[src/rtl/image_sequencer.sv]
// Button/auto driven image index sequencer; index changes commit only on a V_sync falling edge.
// Optional auto-advance is compiled in with `define IMG_SEQ_AUTO_EN.

module img_seq_debounce #(
  parameter int DEBOUNCE_CYCLES = 1000000
) (
  input  logic CLK,
  input  logic init,
  input  logic raw,
  output logic rise
);
  localparam int CW = (DEBOUNCE_CYCLES < 2) ? 1 : $clog2(DEBOUNCE_CYCLES + 1);

  logic [1:0]    sync;
  logic          level, level_q;
  logic [CW-1:0] cnt;

  // Level flips only after DEBOUNCE_CYCLES consecutive disagreeing samples
  always_ff @(posedge CLK or negedge init) begin
    if (!init) begin
      sync    <= '0;
      level   <= 1'b0;
      level_q <= 1'b0;
      cnt     <= '0;
    end else begin
      sync    <= {sync[0], raw};
      level_q <= level;
      if (sync[1] != level) begin
        if (cnt == CW'(DEBOUNCE_CYCLES - 1)) begin
          level <= sync[1];
          cnt   <= '0;
        end else begin
          cnt <= cnt + CW'(1);
        end
      end else begin
        cnt <= '0;
      end
    end
  end

  assign rise = level & ~level_q;
endmodule

module image_sequencer #(
  parameter int NUM_IMAGES      = 3,
  parameter int DEBOUNCE_CYCLES = 1000000,
  parameter int AUTO_FRAMES     = 180
) (
  input  logic       CLK,
  input  logic       init,
  input  logic       btn_next,
  input  logic       btn_prev,
  input  logic       auto_mode,
  input  logic       V_sync,
  output logic [2:0] num,
  output logic       pending
);
  localparam int NB = 2;

  typedef enum logic {IDLE, WAIT_FRAME} state_t;

  state_t          state;
  logic [2:0]      target, t_step;
  logic [NB-1:0]   btn_raw, btn_rise;
  logic [1:0]      vs_sync;
  logic            vs_prev, frame;
  logic            manual_req, auto_req, step_next, step_prev, accept;

  assign btn_raw = {btn_prev, btn_next};

  generate
    for (genvar b = 0; b < NB; b++) begin : g_btn
      img_seq_debounce #(.DEBOUNCE_CYCLES(DEBOUNCE_CYCLES)) u_db (
        .CLK  (CLK),
        .init (init),
        .raw  (btn_raw[b]),
        .rise (btn_rise[b])
      );
    end
  endgenerate

  always_ff @(posedge CLK or negedge init) begin
    if (!init) begin
      vs_sync <= '0;
      vs_prev <= 1'b0;
    end else begin
      vs_sync <= {vs_sync[0], V_sync};
      vs_prev <= vs_sync[1];
    end
  end

  assign frame      = ~vs_sync[1] & vs_prev;
  assign manual_req = |btn_rise;

`ifdef IMG_SEQ_AUTO_EN
  localparam int FW = (AUTO_FRAMES < 2) ? 1 : $clog2(AUTO_FRAMES + 1);

  logic [1:0]    auto_sync;
  logic [FW-1:0] frame_cnt;

  assign auto_req = (state == IDLE) && auto_sync[1] && frame &&
                    (frame_cnt == FW'(AUTO_FRAMES - 1));

  always_ff @(posedge CLK or negedge init) begin
    if (!init) begin
      auto_sync <= '0;
      frame_cnt <= '0;
    end else begin
      auto_sync <= {auto_sync[0], auto_mode};
      if (manual_req || !auto_sync[1] || state != IDLE)
        frame_cnt <= '0;
      else if (frame)
        frame_cnt <= auto_req ? '0 : frame_cnt + FW'(1);
    end
  end
`else
  logic auto_unused;
  assign auto_unused = auto_mode;
  assign auto_req    = 1'b0;
`endif

  // Simultaneous next and prev cancel each other
  assign step_next = btn_rise[0] | auto_req;
  assign step_prev = btn_rise[1];
  assign accept    = step_next ^ step_prev;

  always_comb begin
    t_step = target;
    if (step_next)
      t_step = (target == 3'(NUM_IMAGES - 1)) ? 3'd0 : target + 3'd1;
    else if (step_prev)
      t_step = (target == 3'd0) ? 3'(NUM_IMAGES - 1) : target - 3'd1;
  end

  always_ff @(posedge CLK or negedge init) begin
    if (!init) begin
      state   <= IDLE;
      target  <= '0;
      num     <= '0;
      pending <= 1'b0;
    end else begin
      if (accept) target <= t_step;
      case (state)
        IDLE: begin
          if (accept) begin
            state   <= WAIT_FRAME;
            pending <= 1'b1;
          end
        end
        WAIT_FRAME: begin
          // A request landing on the boundary is folded into this commit
          if (frame) begin
            num     <= accept ? t_step : target;
            state   <= IDLE;
            pending <= 1'b0;
          end
        end
        default: state <= IDLE;
      endcase
    end
  end
endmodule

[config.mk]
export PLATFORM = asap7
export DESIGN_NAME = image_sequencer
export DESIGN_NICKNAME = d
export VERILOG_FILES = /design/src/rtl/image_sequencer.sv
export SDC_FILE = /design/constraint.sdc
export NUM_CORES = 1
export LEC_CHECK = 0
export BUFFER_PORTS_ARGS = -buffer_cell BUFx2_ASAP7_75t_R
export CAP_MARGIN = 0
export CELL_PAD_IN_SITES_DETAIL_PLACEMENT = 1
export CELL_PAD_IN_SITES_GLOBAL_PLACEMENT = 2
export CORE_MARGIN = 1
export CORE_UTILIZATION = 44
export CORNER = BC
export CTS_CLUSTER_DIAMETER = 40
export DETAILED_ROUTE_END_ITERATION = 10
export GPL_ROUTABILITY_DRIVEN = 0
export PLACE_DENSITY_LB_ADDON = 0.1
export SETUP_SLACK_MARGIN = 40.0
export SLEW_MARGIN = 20
export SYNTH_ARGS = -nofsm -noshare
export SYNTH_HDL_FRONTEND = slang
export SYNTH_SLANG_ARGS = --single-unit
[constraint.sdc]
# times in ps, capacitances in fF
create_clock -name CLK -period 260 [get_ports CLK]
set_input_delay 13 -clock CLK [delete_from_list [all_inputs] [get_ports CLK]]
set_output_delay 13 -clock CLK [all_outputs]
set_load 1 [all_outputs]
==> impl_results.md, run 1 <==
- Status: finished clean
- # port buffers: 8
- Share of cells above drive strength 1: 29.1%
- Adder-Cell Fraction of Synth Area: 0%
- CTS Buf Count: 9
- Reg power frac: 39.0%
- Pre-CTS setup slack: 24.2 ps
- Sw Ratio: 29.6%
- Via count: 2,622
- # rows: 35
- CP most frequent cell: OR5x2
- Worst Path Arrival: 248 ps
- Comb pwr share: 7.7%
- CP startpoint kind: register
- NumNets Final: 359
- Synth Register Bits: 59
- CTS tree: done
- Fin crit period: 216 ps
- Die Ht: 11.6 um
- Area contributors post-synth: DFFASRHQNx1, AND3x1, NAND2x1
- WP data required: 292 ps
- Core area: 89.8 sq um
- Compound-Gate Fraction of Synth Area: 7.47%
- LEAKAGE: 23.8 nW
- Simple-gate portion of the synthesized area: 29.4%
- Pin count of the biggest net entering global routing: 60
- Post-synth ARST share: 100%
- GRT Residual Overflow: 0
- Clock Skew: 3.81 ps
- # DRC: 0
- Final setup viols: 0
- Area of the multi-input gates: 16.6 sq um
- Drt via density: 6.13
- Dpl cells: 390
- Family with the most delay on the worst path: simple AND/OR/NAND/NOR gates
- CTS H-Tree Depth: 3
- Yosys top cell area share: 55.4%
- Worst-skew pair later-pin latency: 45 ps
- Root Buffer Master: BUFx2
- Critical path endpoint category: register
- Sequential area share after synthesis: 55.4%
- Reg-to-reg startpoint: g_btn[0].u_db.cnt[4]$_DFF_PN0_
- Detail Route Antenna Nets: 0
- Syn Inst Count: 252
- Die X: 11.6 um
- Boundary pin count: 10
- Max FO, Critical Path: 6
- Max-slew violations: 0
- Vias in the first global route: 2,491
- Initial core utilization: 45.0%
- Rel. slew slack: 40.8%
- Critical path cell sequence: OR5x2 > OR5x2 > OR3x4 > XNOR2x2 > AND2x2
- Fin. Hold Viols: 0
- Iter 0 DRT Violations: 67
- R2R setup slack: 44 ps
- DIE AREA: 134 sq um
- Pwr dens: 10,700 nW/um^2
- First drt pass iteration count: 2
- Internal Power: 0.000371 W
- Clock group share of total power: 53.3%
- Diode count: 0
- Switching power: 0.000156 W
- Mean Syn Cell Area: 0.160 sq um
- Slowest cell on crit path: DFFASRHQNx1
- Hold Path Class: in -> async
- Most used DFF post-synth: DFFASRHQNx1
- Routed wire length: 665 um
- Layout fillers: 623
- Hpwl dp: 446 um
- Clk slew on worst S/H paths: 23 ps
- Largest family of logic cells by synthesized area: simple AND/OR/NAND/NOR gates
- Bufs and invs on worst path: 0
- First-pass GRT wire length: 1.14 mm
- Yosys cell types: 31
- Reg2reg end: g_btn[0].u_db.cnt[14]$_DFF_PN0_
- Max Buffers Root-to-Sink: 2
- R2R cell count: 5
- RSZ-0062 raised after global routing: true
- YS warnings: 1
- Final WS setup: 43.9 ps
- Slew @ Worst Pin: 190 ps
- GRT Resource Usage Total: 6.50%
- Max-cap violations: 0
- Final hold slack: 4.34 ps
- Dominant cell type by area after synthesis: DFFASRHQNx1
- Register Area: 22.4 sq um
- Crit path kind: reg -> reg
- Most frequent cells in the layout: DFFASRHQNx1, TIEHIx1, AND3x1
- Post-Syn Area: 40.4 sq um
- Ratio of final minimum period to clock period: 83.1%
- Post-synthesis xor/xnor area fraction: 3.97%
- Total clock sinks: 59
- Area grow syn2layout: 22.1%
- Fin cells: 428
- Crit-path max cell delay: 46 ps
- Setup total negative slack: 0 ps
- DR WL/cell: 1.55 um
- Peak supply drop: 2400 uV
- Fmax: 4630 MHz
## Yosys cell counts, types with 4 or more instances
library cell	instances
OR5x1	4
XOR2x2	6
XNOR2x2	4
OR2x2	6
AND4x1	5
OR3x1	8
AND3x1	30
NOR2x1	7
OA21x2	7
DFFASRHQNx1	59
OAI21x1	7
INVx1	26
OR4x1	8
OR3x4	5
AND2x2	13
NAND2x1	29
## through the flow
| stage | area (sq um) | util (%) | power [W] |
|---|---|---|---|
| 4_1_cts | 48.9 | 54.4 | 0.000530 |
| 2_1_floorplan | 42.9 | - | 0.000235 |
| 3_5_place_dp | 45.7 | 50.9 | 0.000246 |
| 5_1_grt | 49.3 | 54.9 | 0.000543 |
| 6_report | 49.3 | 54.9 | 0.000526 |
| 3_3_place_gp | 45.7 | 50.9 | 0.000246 |
## metal layers
layer,vias up,wire (um),track usage [%]
M3,79,342,13.1
M5,0,13,1.85
M6,0,0,0
M1,1011,-,-
M2,1517,273,14.9
M4,15,36,2.08
M7,-,0,0
## sequential cells by signal (all words and copies together) (netlist names)
signal,count
g_btn.u_db.cnt,40
g_btn.u_db.level,2
g_btn.u_db.level_q,2
g_btn.u_db.sync,4
num,3
pending,1
state,1
target,3
vs_prev,1
vs_sync,2
## kinds of logic (layout without fill, tap and decap cells)
kind of cell	after synthesis	in the layout
DFF	59	59
other	1	59
and+or+nand+nor	126	127
buffers and inverters	30	77
AOI/OAI and AO/OA	26	26
xor gates and xnor gates	10	10
## power by group through the flow
stage          Sequential [W]  Combinational (W)  Clock [W]
3_5_place_dp         0.000213          0.0000333          0
2_1_floorplan        0.000214          0.0000206          0
4_1_cts              0.000205          0.0000398   0.000285
6_report             0.000205          0.0000405   0.000280
3_3_place_gp         0.000213          0.0000330          0
5_1_grt              0.000206          0.0000434   0.000294
## final cells by class
type	count	area share, %
Multi-Input combinational cell	163	33.7
Inverter	26	2.31
Sequential cell	59	45.3
Tie cell	59	5.23
Tap cell	70	4.14
Timing Repair Buffer	35	5.62
Clock buffer	14	3.34
Clock inverter	2	0.325
## what timing repair did
| item | 4_1_cts | 5_1_grt |
|---|---|---|
| hold buffers | 11 | 1 |
| setup endpoints to repair | 13 | 4 |
| setup buffers | 5 | 4 |
| gates resized for setup | 2 | 0 |
| gates cloned | 1 | 0 |
| endpoints found under the hold margin | 3 | 1 |
| pin swaps | 4 | 4 |
## how the worst max path moves through the flow
stage,startpoint,end,depth (start not counted)
floorplan,g_btn[0].u_db.cnt[1]$_DFF_PN0_,g_btn[0].u_db.cnt[18]$_DFF_PN0_,6
global placement,g_btn[0].u_db.cnt[1]$_DFF_PN0_,g_btn[0].u_db.cnt[14]$_DFF_PN0_,5
detailed placement,g_btn[0].u_db.cnt[1]$_DFF_PN0_,g_btn[0].u_db.cnt[14]$_DFF_PN0_,5
CTS,g_btn[0].u_db.cnt[4]$_DFF_PN0_,g_btn[0].u_db.cnt[14]$_DFF_PN0_,5
global route,g_btn[1].u_db.cnt[3]$_DFF_PN0_,g_btn[1].u_db.cnt[16]$_DFF_PN0_,5
finish,g_btn[0].u_db.cnt[4]$_DFF_PN0_,g_btn[0].u_db.cnt[14]$_DFF_PN0_,5
(Power assumes the default switching activity.)
==> run 2, diff against run 1 <==
Settings changed: ABC_AREA set to 1, CORE_UTILIZATION 44 to 43.
Clock period 260 ps to 200 ps, I/O delays scaled along.
==> run 2 against run 1 <==
Against the previous run: area after synthesis grew 25%; hold slack gained 2.4 ps; register-to-register slack lost 19 ps; first-iteration DRC count shrank 33%; setup slack lost 19 ps; sequential share of layout area shrank 11 points; maximum frequency grew 24%.
==> impl_results.md, run 2 <==
- Final Power: 0.000628 W
- Initial core utilization: 44.3%
- Pwr dens: 9620 nW/um^2
- YS warnings: 1
- Largest reg by FF count: g_btn.u_db.cnt
- Dpl cells: 522
- R2R cell count: 8
- Yosys cell types: 27
- Layout fillers: 854
- GRT Residual Overflow: 0
- CP startpoint kind: register
- Diode count: 0
- Pin count of the biggest net entering global routing: 28
- Setup total negative slack: 0 ps
- Share of cells above drive strength 1: 33.9%
- Fin crit period: 175 ps
- RSZ-0062 raised after global routing: true
- Internal Power: 0.000437 W
- DIE AREA: 165 sq um
- Post-Syn Area: 50.4 sq um
- Die Ht: 12.8 um
- Clk slew on worst S/H paths: 15 ps
- Max-cap violations: 0
- First-pass GRT wire length: 1.57 mm
- Sequential area share after synthesis: 44.4%
- Hold Path Class: in -> async
- CTS H-Tree Depth: 3
- Iter 0 DRT Violations: 45
- Synth Register Bits: 59
- Clock group share of total power: 47.0%
- Yosys top cell area share: 44.4%
- Peak supply drop: 4600 uV
- Worst Path Arrival: 215 ps
- First drt pass iteration count: 3
- Reg2reg end: g_btn[0].u_db.cnt[17]$_DFF_PN0_
- Max FO, Critical Path: 5
- # port buffers: 8
- Most instantiated cells after synthesis: DFFASRHQNx1, INVx1, NOR2x1
- Switching power: 0.000191 W
- Hpwl dp: 668 um
- R2R setup slack: 25 ps
- Core area: 114 sq um
- Area contributors post-synth: DFFASRHQNx1, NOR2x1, NAND2x1
- CTS Buf Count: 9
- LEAKAGE: 35.7 nW
- Comb pwr share: 10.0%
- # rows: 39
- Syn Inst Count: 368
- Fin cells: 600
- Boundary pin count: 10
- # DRC: 0
- Post-synth ARST share: 100%
- CTS tree: done
- Critical path endpoint category: register
- Fmax: 5720 MHz
- Root Buffer Master: BUFx4
- DR WL/cell: 1.57 um
- Total clock sinks: 59
- Sw Ratio: 30.3%
- Mean Syn Cell Area: 0.137 sq um
- Ratio of final minimum period to clock period: 87.4%
- Reg power frac: 43.0%
- Reg-to-reg startpoint: g_btn[0].u_db.cnt[0]$_DFF_PN0_
- GRT Resource Usage Total: 7.54%
- Die X: 12.8 um
- NumNets Final: 526
- Worst-skew pair later-pin latency: 45 ps
- Rel. slew slack: 77.4%
- Most used DFF post-synth: DFFASRHQNx1
- Max Buffers Root-to-Sink: 2
- Detail Route Antenna Nets: 0
- Most frequent cells in the layout: DFFASRHQNx1, TIEHIx1, BUFx3
- Design Area, Final: 65.3 sq um
- Area of the multi-input gates: 25.9 sq um
- Routed wire length: 940 um
- Dominant cell type by area after synthesis: DFFASRHQNx1
- Placed Area: 57.0 sq um
- Area grow syn2layout: 29.4%
- Vias in the first global route: 3,336
- Status: finished clean
- Final setup viols: 0
- Top flop regs: g_btn.u_db.cnt x40, g_btn.u_db.sync x4
- Max-slew violations: 0
- Crit path kind: reg -> reg
- Clock Skew: 3.08 ps
- Via count: 3,425
- Fin. Hold Viols: 0
- Slew @ Worst Pin: 72.3 ps
- WP data required: 240 ps
- Drt via density: 5.71
- Number of flip-flops in the largest register: 40
- Register Area: 22.4 sq um
[run 2: cell types whose count changed in the layout (fill, tap and decap cells not counted), sizes merged, moves of 7 or more]
| cell | before | now |
|---|---|---|
| NAND2 | 29 | 48 |
| OR3 | 14 | 3 |
| INV | 28 | 64 |
| AND3 | 31 | 24 |
| NOR2 | 7 | 64 |
| OR4 | 11 | 1 |
| AO21 | 3 | 10 |
| BUF | 49 | 101 |
| OAI21 | 7 | 16 |
| AOI21 | 2 | 18 |
| NAND3 | 0 | 15 |
[run 2: critical path: stages (launching register included)]
cell         delay [ps]
DFFASRHQNx1          52
NOR2x2               17
NAND2x2              17
NOR2x2               13
NAND2x2              18
NOR2x2               13
BUFx3                19
NAND3x1              10
AOI21x1               8
[run 2: what timing repair did]
item                       CTS  global route
setup buffers               33            17
hold endpoints to repair    16             0
pin swaps                   23            25
gates cloned                 0             0
hold buffers                15             0
resized for setup           18            10
setup endpoints to repair   28            37
[run 2: cell families (layout without fill, tap and decap cells)]
| kind of cell | after synthesis | count (layout) | synth area share [%] |
|---|---|---|---|
| and+or+nand+nor | 181 | 181 | 35.9 |
| buffers and inverters | 69 | 165 | 6.51 |
| DFF | 59 | 59 | 44.4 |
| AOI/OAI and AO/OA | 52 | 52 | 11.2 |
| xor gates and xnor gates | 6 | 6 | 1.91 |
| other | 1 | 59 | 0.0868 |
[run 2: metrics by stage]
| step | util [%] | hold slack (ps) | setup slack (ps) |
|---|---|---|---|
| after floorplan | - | -6.90 | 19.2 |
| after global placement | 50.1 | 11.0 | 15.4 |
| after detailed placement | 50.1 | 11.1 | 13.6 |
| after CTS | 55.6 | 6.88 | 23.2 |
| after global routing | 57.4 | 7.19 | 16.8 |
| final | 57.4 | 6.70 | 25.2 |
[run 2: metal layers]
metal | up-vias | global-route usage, % | wire [um]
M1 | 1384 | - | -
M2 | 1954 | 17.9 | 411
M3 | 72 | 15.1 | 478
M4 | 15 | 1.58 | 33
M5 | 0 | 2.33 | 17
M6 | 0 | 0 | 0
M7 | - | 0 | 0
[run 2: worst max path at each step]
stage	end	from
finish	g_btn[0].u_db.cnt[17]$_DFF_PN0_	g_btn[0].u_db.cnt[0]$_DFF_PN0_
global route	g_btn[0].u_db.cnt[17]$_DFF_PN0_	g_btn[0].u_db.cnt[0]$_DFF_PN0_
CTS	g_btn[0].u_db.cnt[12]$_DFF_PN0_	g_btn[0].u_db.cnt[0]$_DFF_PN0_
detailed placement	g_btn[0].u_db.cnt[14]$_DFF_PN0_	g_btn[0].u_db.cnt[0]$_DFF_PN0_
global placement	g_btn[0].u_db.cnt[14]$_DFF_PN0_	g_btn[0].u_db.cnt[0]$_DFF_PN0_
floorplan	g_btn[0].u_db.cnt[14]$_DFF_PN0_	g_btn[0].u_db.cnt[0]$_DFF_PN0_
[run 2: layout make-up]
type                    instances  area share [%]
clock buffers                  13            2.01
flip-flops and latches         59            34.3
well taps                      78            3.49
inverters                      64            4.62
tie cells                      59            3.95
multi-input cells             239            39.7
repair buffers                 88            11.9
[run 2: power by group through the flow]
stage | clock, W | sequential (W) | combinational [W]
final | 0.000295 | 0.000270 | 0.0000627
after detailed placement | 0 | 0.000278 | 0.0000446
after floorplan | 0 | 0.000277 | 0.0000302
after global routing | 0.000316 | 0.000270 | 0.0000666
after CTS | 0.000300 | 0.000270 | 0.0000574
after global placement | 0 | 0.000277 | 0.0000444
==> run 3, diff against run 2 <==
Settings changed: PLACE_DENSITY set to 0.87, PLACE_DENSITY_LB_ADDON 0.1 to unset.
==> run 3 against run 2 <==
Against the previous run: hold slack got worse by 4.5 ps; cell area grew 0.80%; first-iteration DRC count unchanged; routed wire length is 1.3% lower; count of clock-buffer cells in the layout increased by 1; final cell count stayed put; combinational power is 4.8% lower; register-to-register slack barely moved; critical endpoint is now g_btn[0].u_db.cnt[18]$_DFF_PN0_.
==> impl_results.md, run 3 (same netlist as run 2, synthesis figures left out) <==
- Max FO, Critical Path: 4
- RSZ-0062 raised after global routing: true
- Slew @ Worst Pin: 75.5 ps
- Area grow syn2layout: 30.5%
- Diode count: 0
- Fin. Hold Viols: 0
- R2R cell count: 7
- M2 Wirelength: 383 um
- Initial core utilization: 44.3%
- Clk slew on worst S/H paths: 16 ps
- Largest reg by FF count: g_btn.u_db.cnt
- GRT Residual Overflow: 0
- Core area: 114 sq um
- DR WL/cell: 1.55 um
- Max-cap violations: 0
- Reg-to-reg startpoint: g_btn[0].u_db.cnt[1]$_DFF_PN0_
- Reg power frac: 36.4%
- Root Buffer Master: BUFx4
- Worst-skew pair later-pin latency: 46 ps
- First drt pass iteration count: 3
- NumNets Final: 523
- Boundary pin count: 10
- Internal Power: 0.000528 W
- CTS tree: done
- Setup total negative slack: 0 ps
- Final setup viols: 0
- Vias in the first global route: 3,422
- Iter 0 DRT Violations: 45
- Switching power: 0.000212 W
- Comb pwr share: 8.1%
- Hpwl dp: 629 um
- Top flop regs: g_btn.u_db.cnt x40, g_btn.u_db.sync x4
- # DRC: 0
- Most frequent cells in the layout: DFFASRHQNx1, TIEHIx1, INVx1
- DR WL M3: 492 um
- Fin crit period: 175 ps
- CP startpoint kind: register
- Via count: 3,434
- CTS Buf Count: 9
- Ratio of final minimum period to clock period: 87.5%
- Pwr dens: 11,300 nW/um^2
- Layout fillers: 853
- Max-slew violations: 0
- LEAKAGE: 36.3 nW
- Clock group share of total power: 55.5%
- R2R setup slack: 25 ps
- Peak supply drop: 6370 uV
- GRT Resource Usage Total: 7.27%
- Die Ht: 12.8 um
- First-pass GRT wire length: 1.55 mm
- Utilization after layout: 57.8%
- Routed wire length: 928 um
- Clock Skew: 2.55 ps
- CTS H-Tree Depth: 3
- M3 usage: 15.4%
- M2 usage: 16.2%
- Status: finished clean
- Crit path kind: reg -> reg
- Reg2reg end: g_btn[0].u_db.cnt[18]$_DFF_PN0_
- Share of cells above drive strength 1: 33.3%
- GR Util M4: 1.41%
- Drt via density: 5.72
- GRT busiest layer: M2
- Fmax: 5710 MHz
- Worst Path Arrival: 207 ps
- Die X: 12.8 um
- Pin count of the biggest net entering global routing: 39
- # port buffers: 8
- # rows: 39
- Total clock sinks: 59
- WL M4: 35 um
- WP data required: 232 ps
- DIE AREA: 165 sq um
- Detail Route Antenna Nets: 0
- Sw Ratio: 28.7%
- Critical path endpoint category: register
- Max Buffers Root-to-Sink: 2
- Design Area, Final: 65.8 sq um
- Rel. slew slack: 76.4%
- Number of flip-flops in the largest register: 40
- Hold Path Class: in -> async
- Placed Area: 56.7 sq um
[run 3: critical path, cell delays in order, from the launching register on]
cell and delay (ps):
DFFASRHQNx1 50, NOR2x2 16, NAND2x2 17, NOR2x2 13, BUFx3 19, AND2x2 20, AO21x1 17, AOI21x1 9
[run 3: power by group through the flow]
stage                     clock, W  combinational [W]  sequential (W)
after floorplan                  0          0.0000302        0.000277
after global placement           0          0.0000440        0.000277
after detailed placement         0          0.0000441        0.000277
after CTS                 0.000417          0.0000568        0.000270
after global routing      0.000431          0.0000639        0.000270
final                     0.000411          0.0000597        0.000270
[run 3: layer usage]
metal	part of all wire [%]	up-vias
M1	-	1381
M2	41	1967
M3	53	71
M4	3.8	15
M5	1.8	0
M6	0	0
M7	0	-
[run 3: what timing repair did]
item,4_1_cts,5_1_grt
setup buffers,39,12
hold buffers,15,0
endpoints found under the hold margin,24,0
pin swaps,26,23
cloned,0,0
gates resized for setup,14,10
setup endpoints to repair,28,38
[run 3: worst max path at each step]
stage / start / end / slack, ps
floorplan: g_btn[0].u_db.cnt[0]$_DFF_PN0_ / g_btn[0].u_db.cnt[14]$_DFF_PN0_ / 19
global placement: g_btn[0].u_db.cnt[0]$_DFF_PN0_ / g_btn[0].u_db.cnt[14]$_DFF_PN0_ / 16
detailed placement: g_btn[0].u_db.cnt[0]$_DFF_PN0_ / g_btn[0].u_db.cnt[14]$_DFF_PN0_ / 15
CTS: g_btn[0].u_db.cnt[0]$_DFF_PN0_ / g_btn[0].u_db.cnt[10]$_DFF_PN0_ / 26
global route: g_btn[0].u_db.cnt[1]$_DFF_PN0_ / g_btn[0].u_db.cnt[18]$_DFF_PN0_ / 20
finish: g_btn[0].u_db.cnt[1]$_DFF_PN0_ / g_btn[0].u_db.cnt[18]$_DFF_PN0_ / 25
[run 3: cell type report]
class	count	area, sq um	area share (%)
Multi-Input combinational cell	239	25.9	39.3
Sequential cell	59	22.4	34.0
Timing Repair Buffer	85	7.68	11.7
Inverter	64	2.99	4.54
Tie cell	59	2.58	3.92
Tap cell	78	2.27	3.46
Clock buffer	14	1.87	2.84
Clock inverter	2	0.160	0.244
[run 3: metrics by stage]
step / total power, W / setup slack, ps / hold WS (ps) / cells
after detailed placement: 0.000322 / 14.5 / 11.1 / 518
after global placement: 0.000321 / 15.6 / 11.1 / 518
final: 0.000741 / 25.0 / 2.16 / 600
after CTS: 0.000744 / 25.9 / 2.72 / 588
after global routing: 0.000764 / 19.6 / 2.78 / 600
after floorplan: 0.000307 / 19.2 / -6.90 / 426
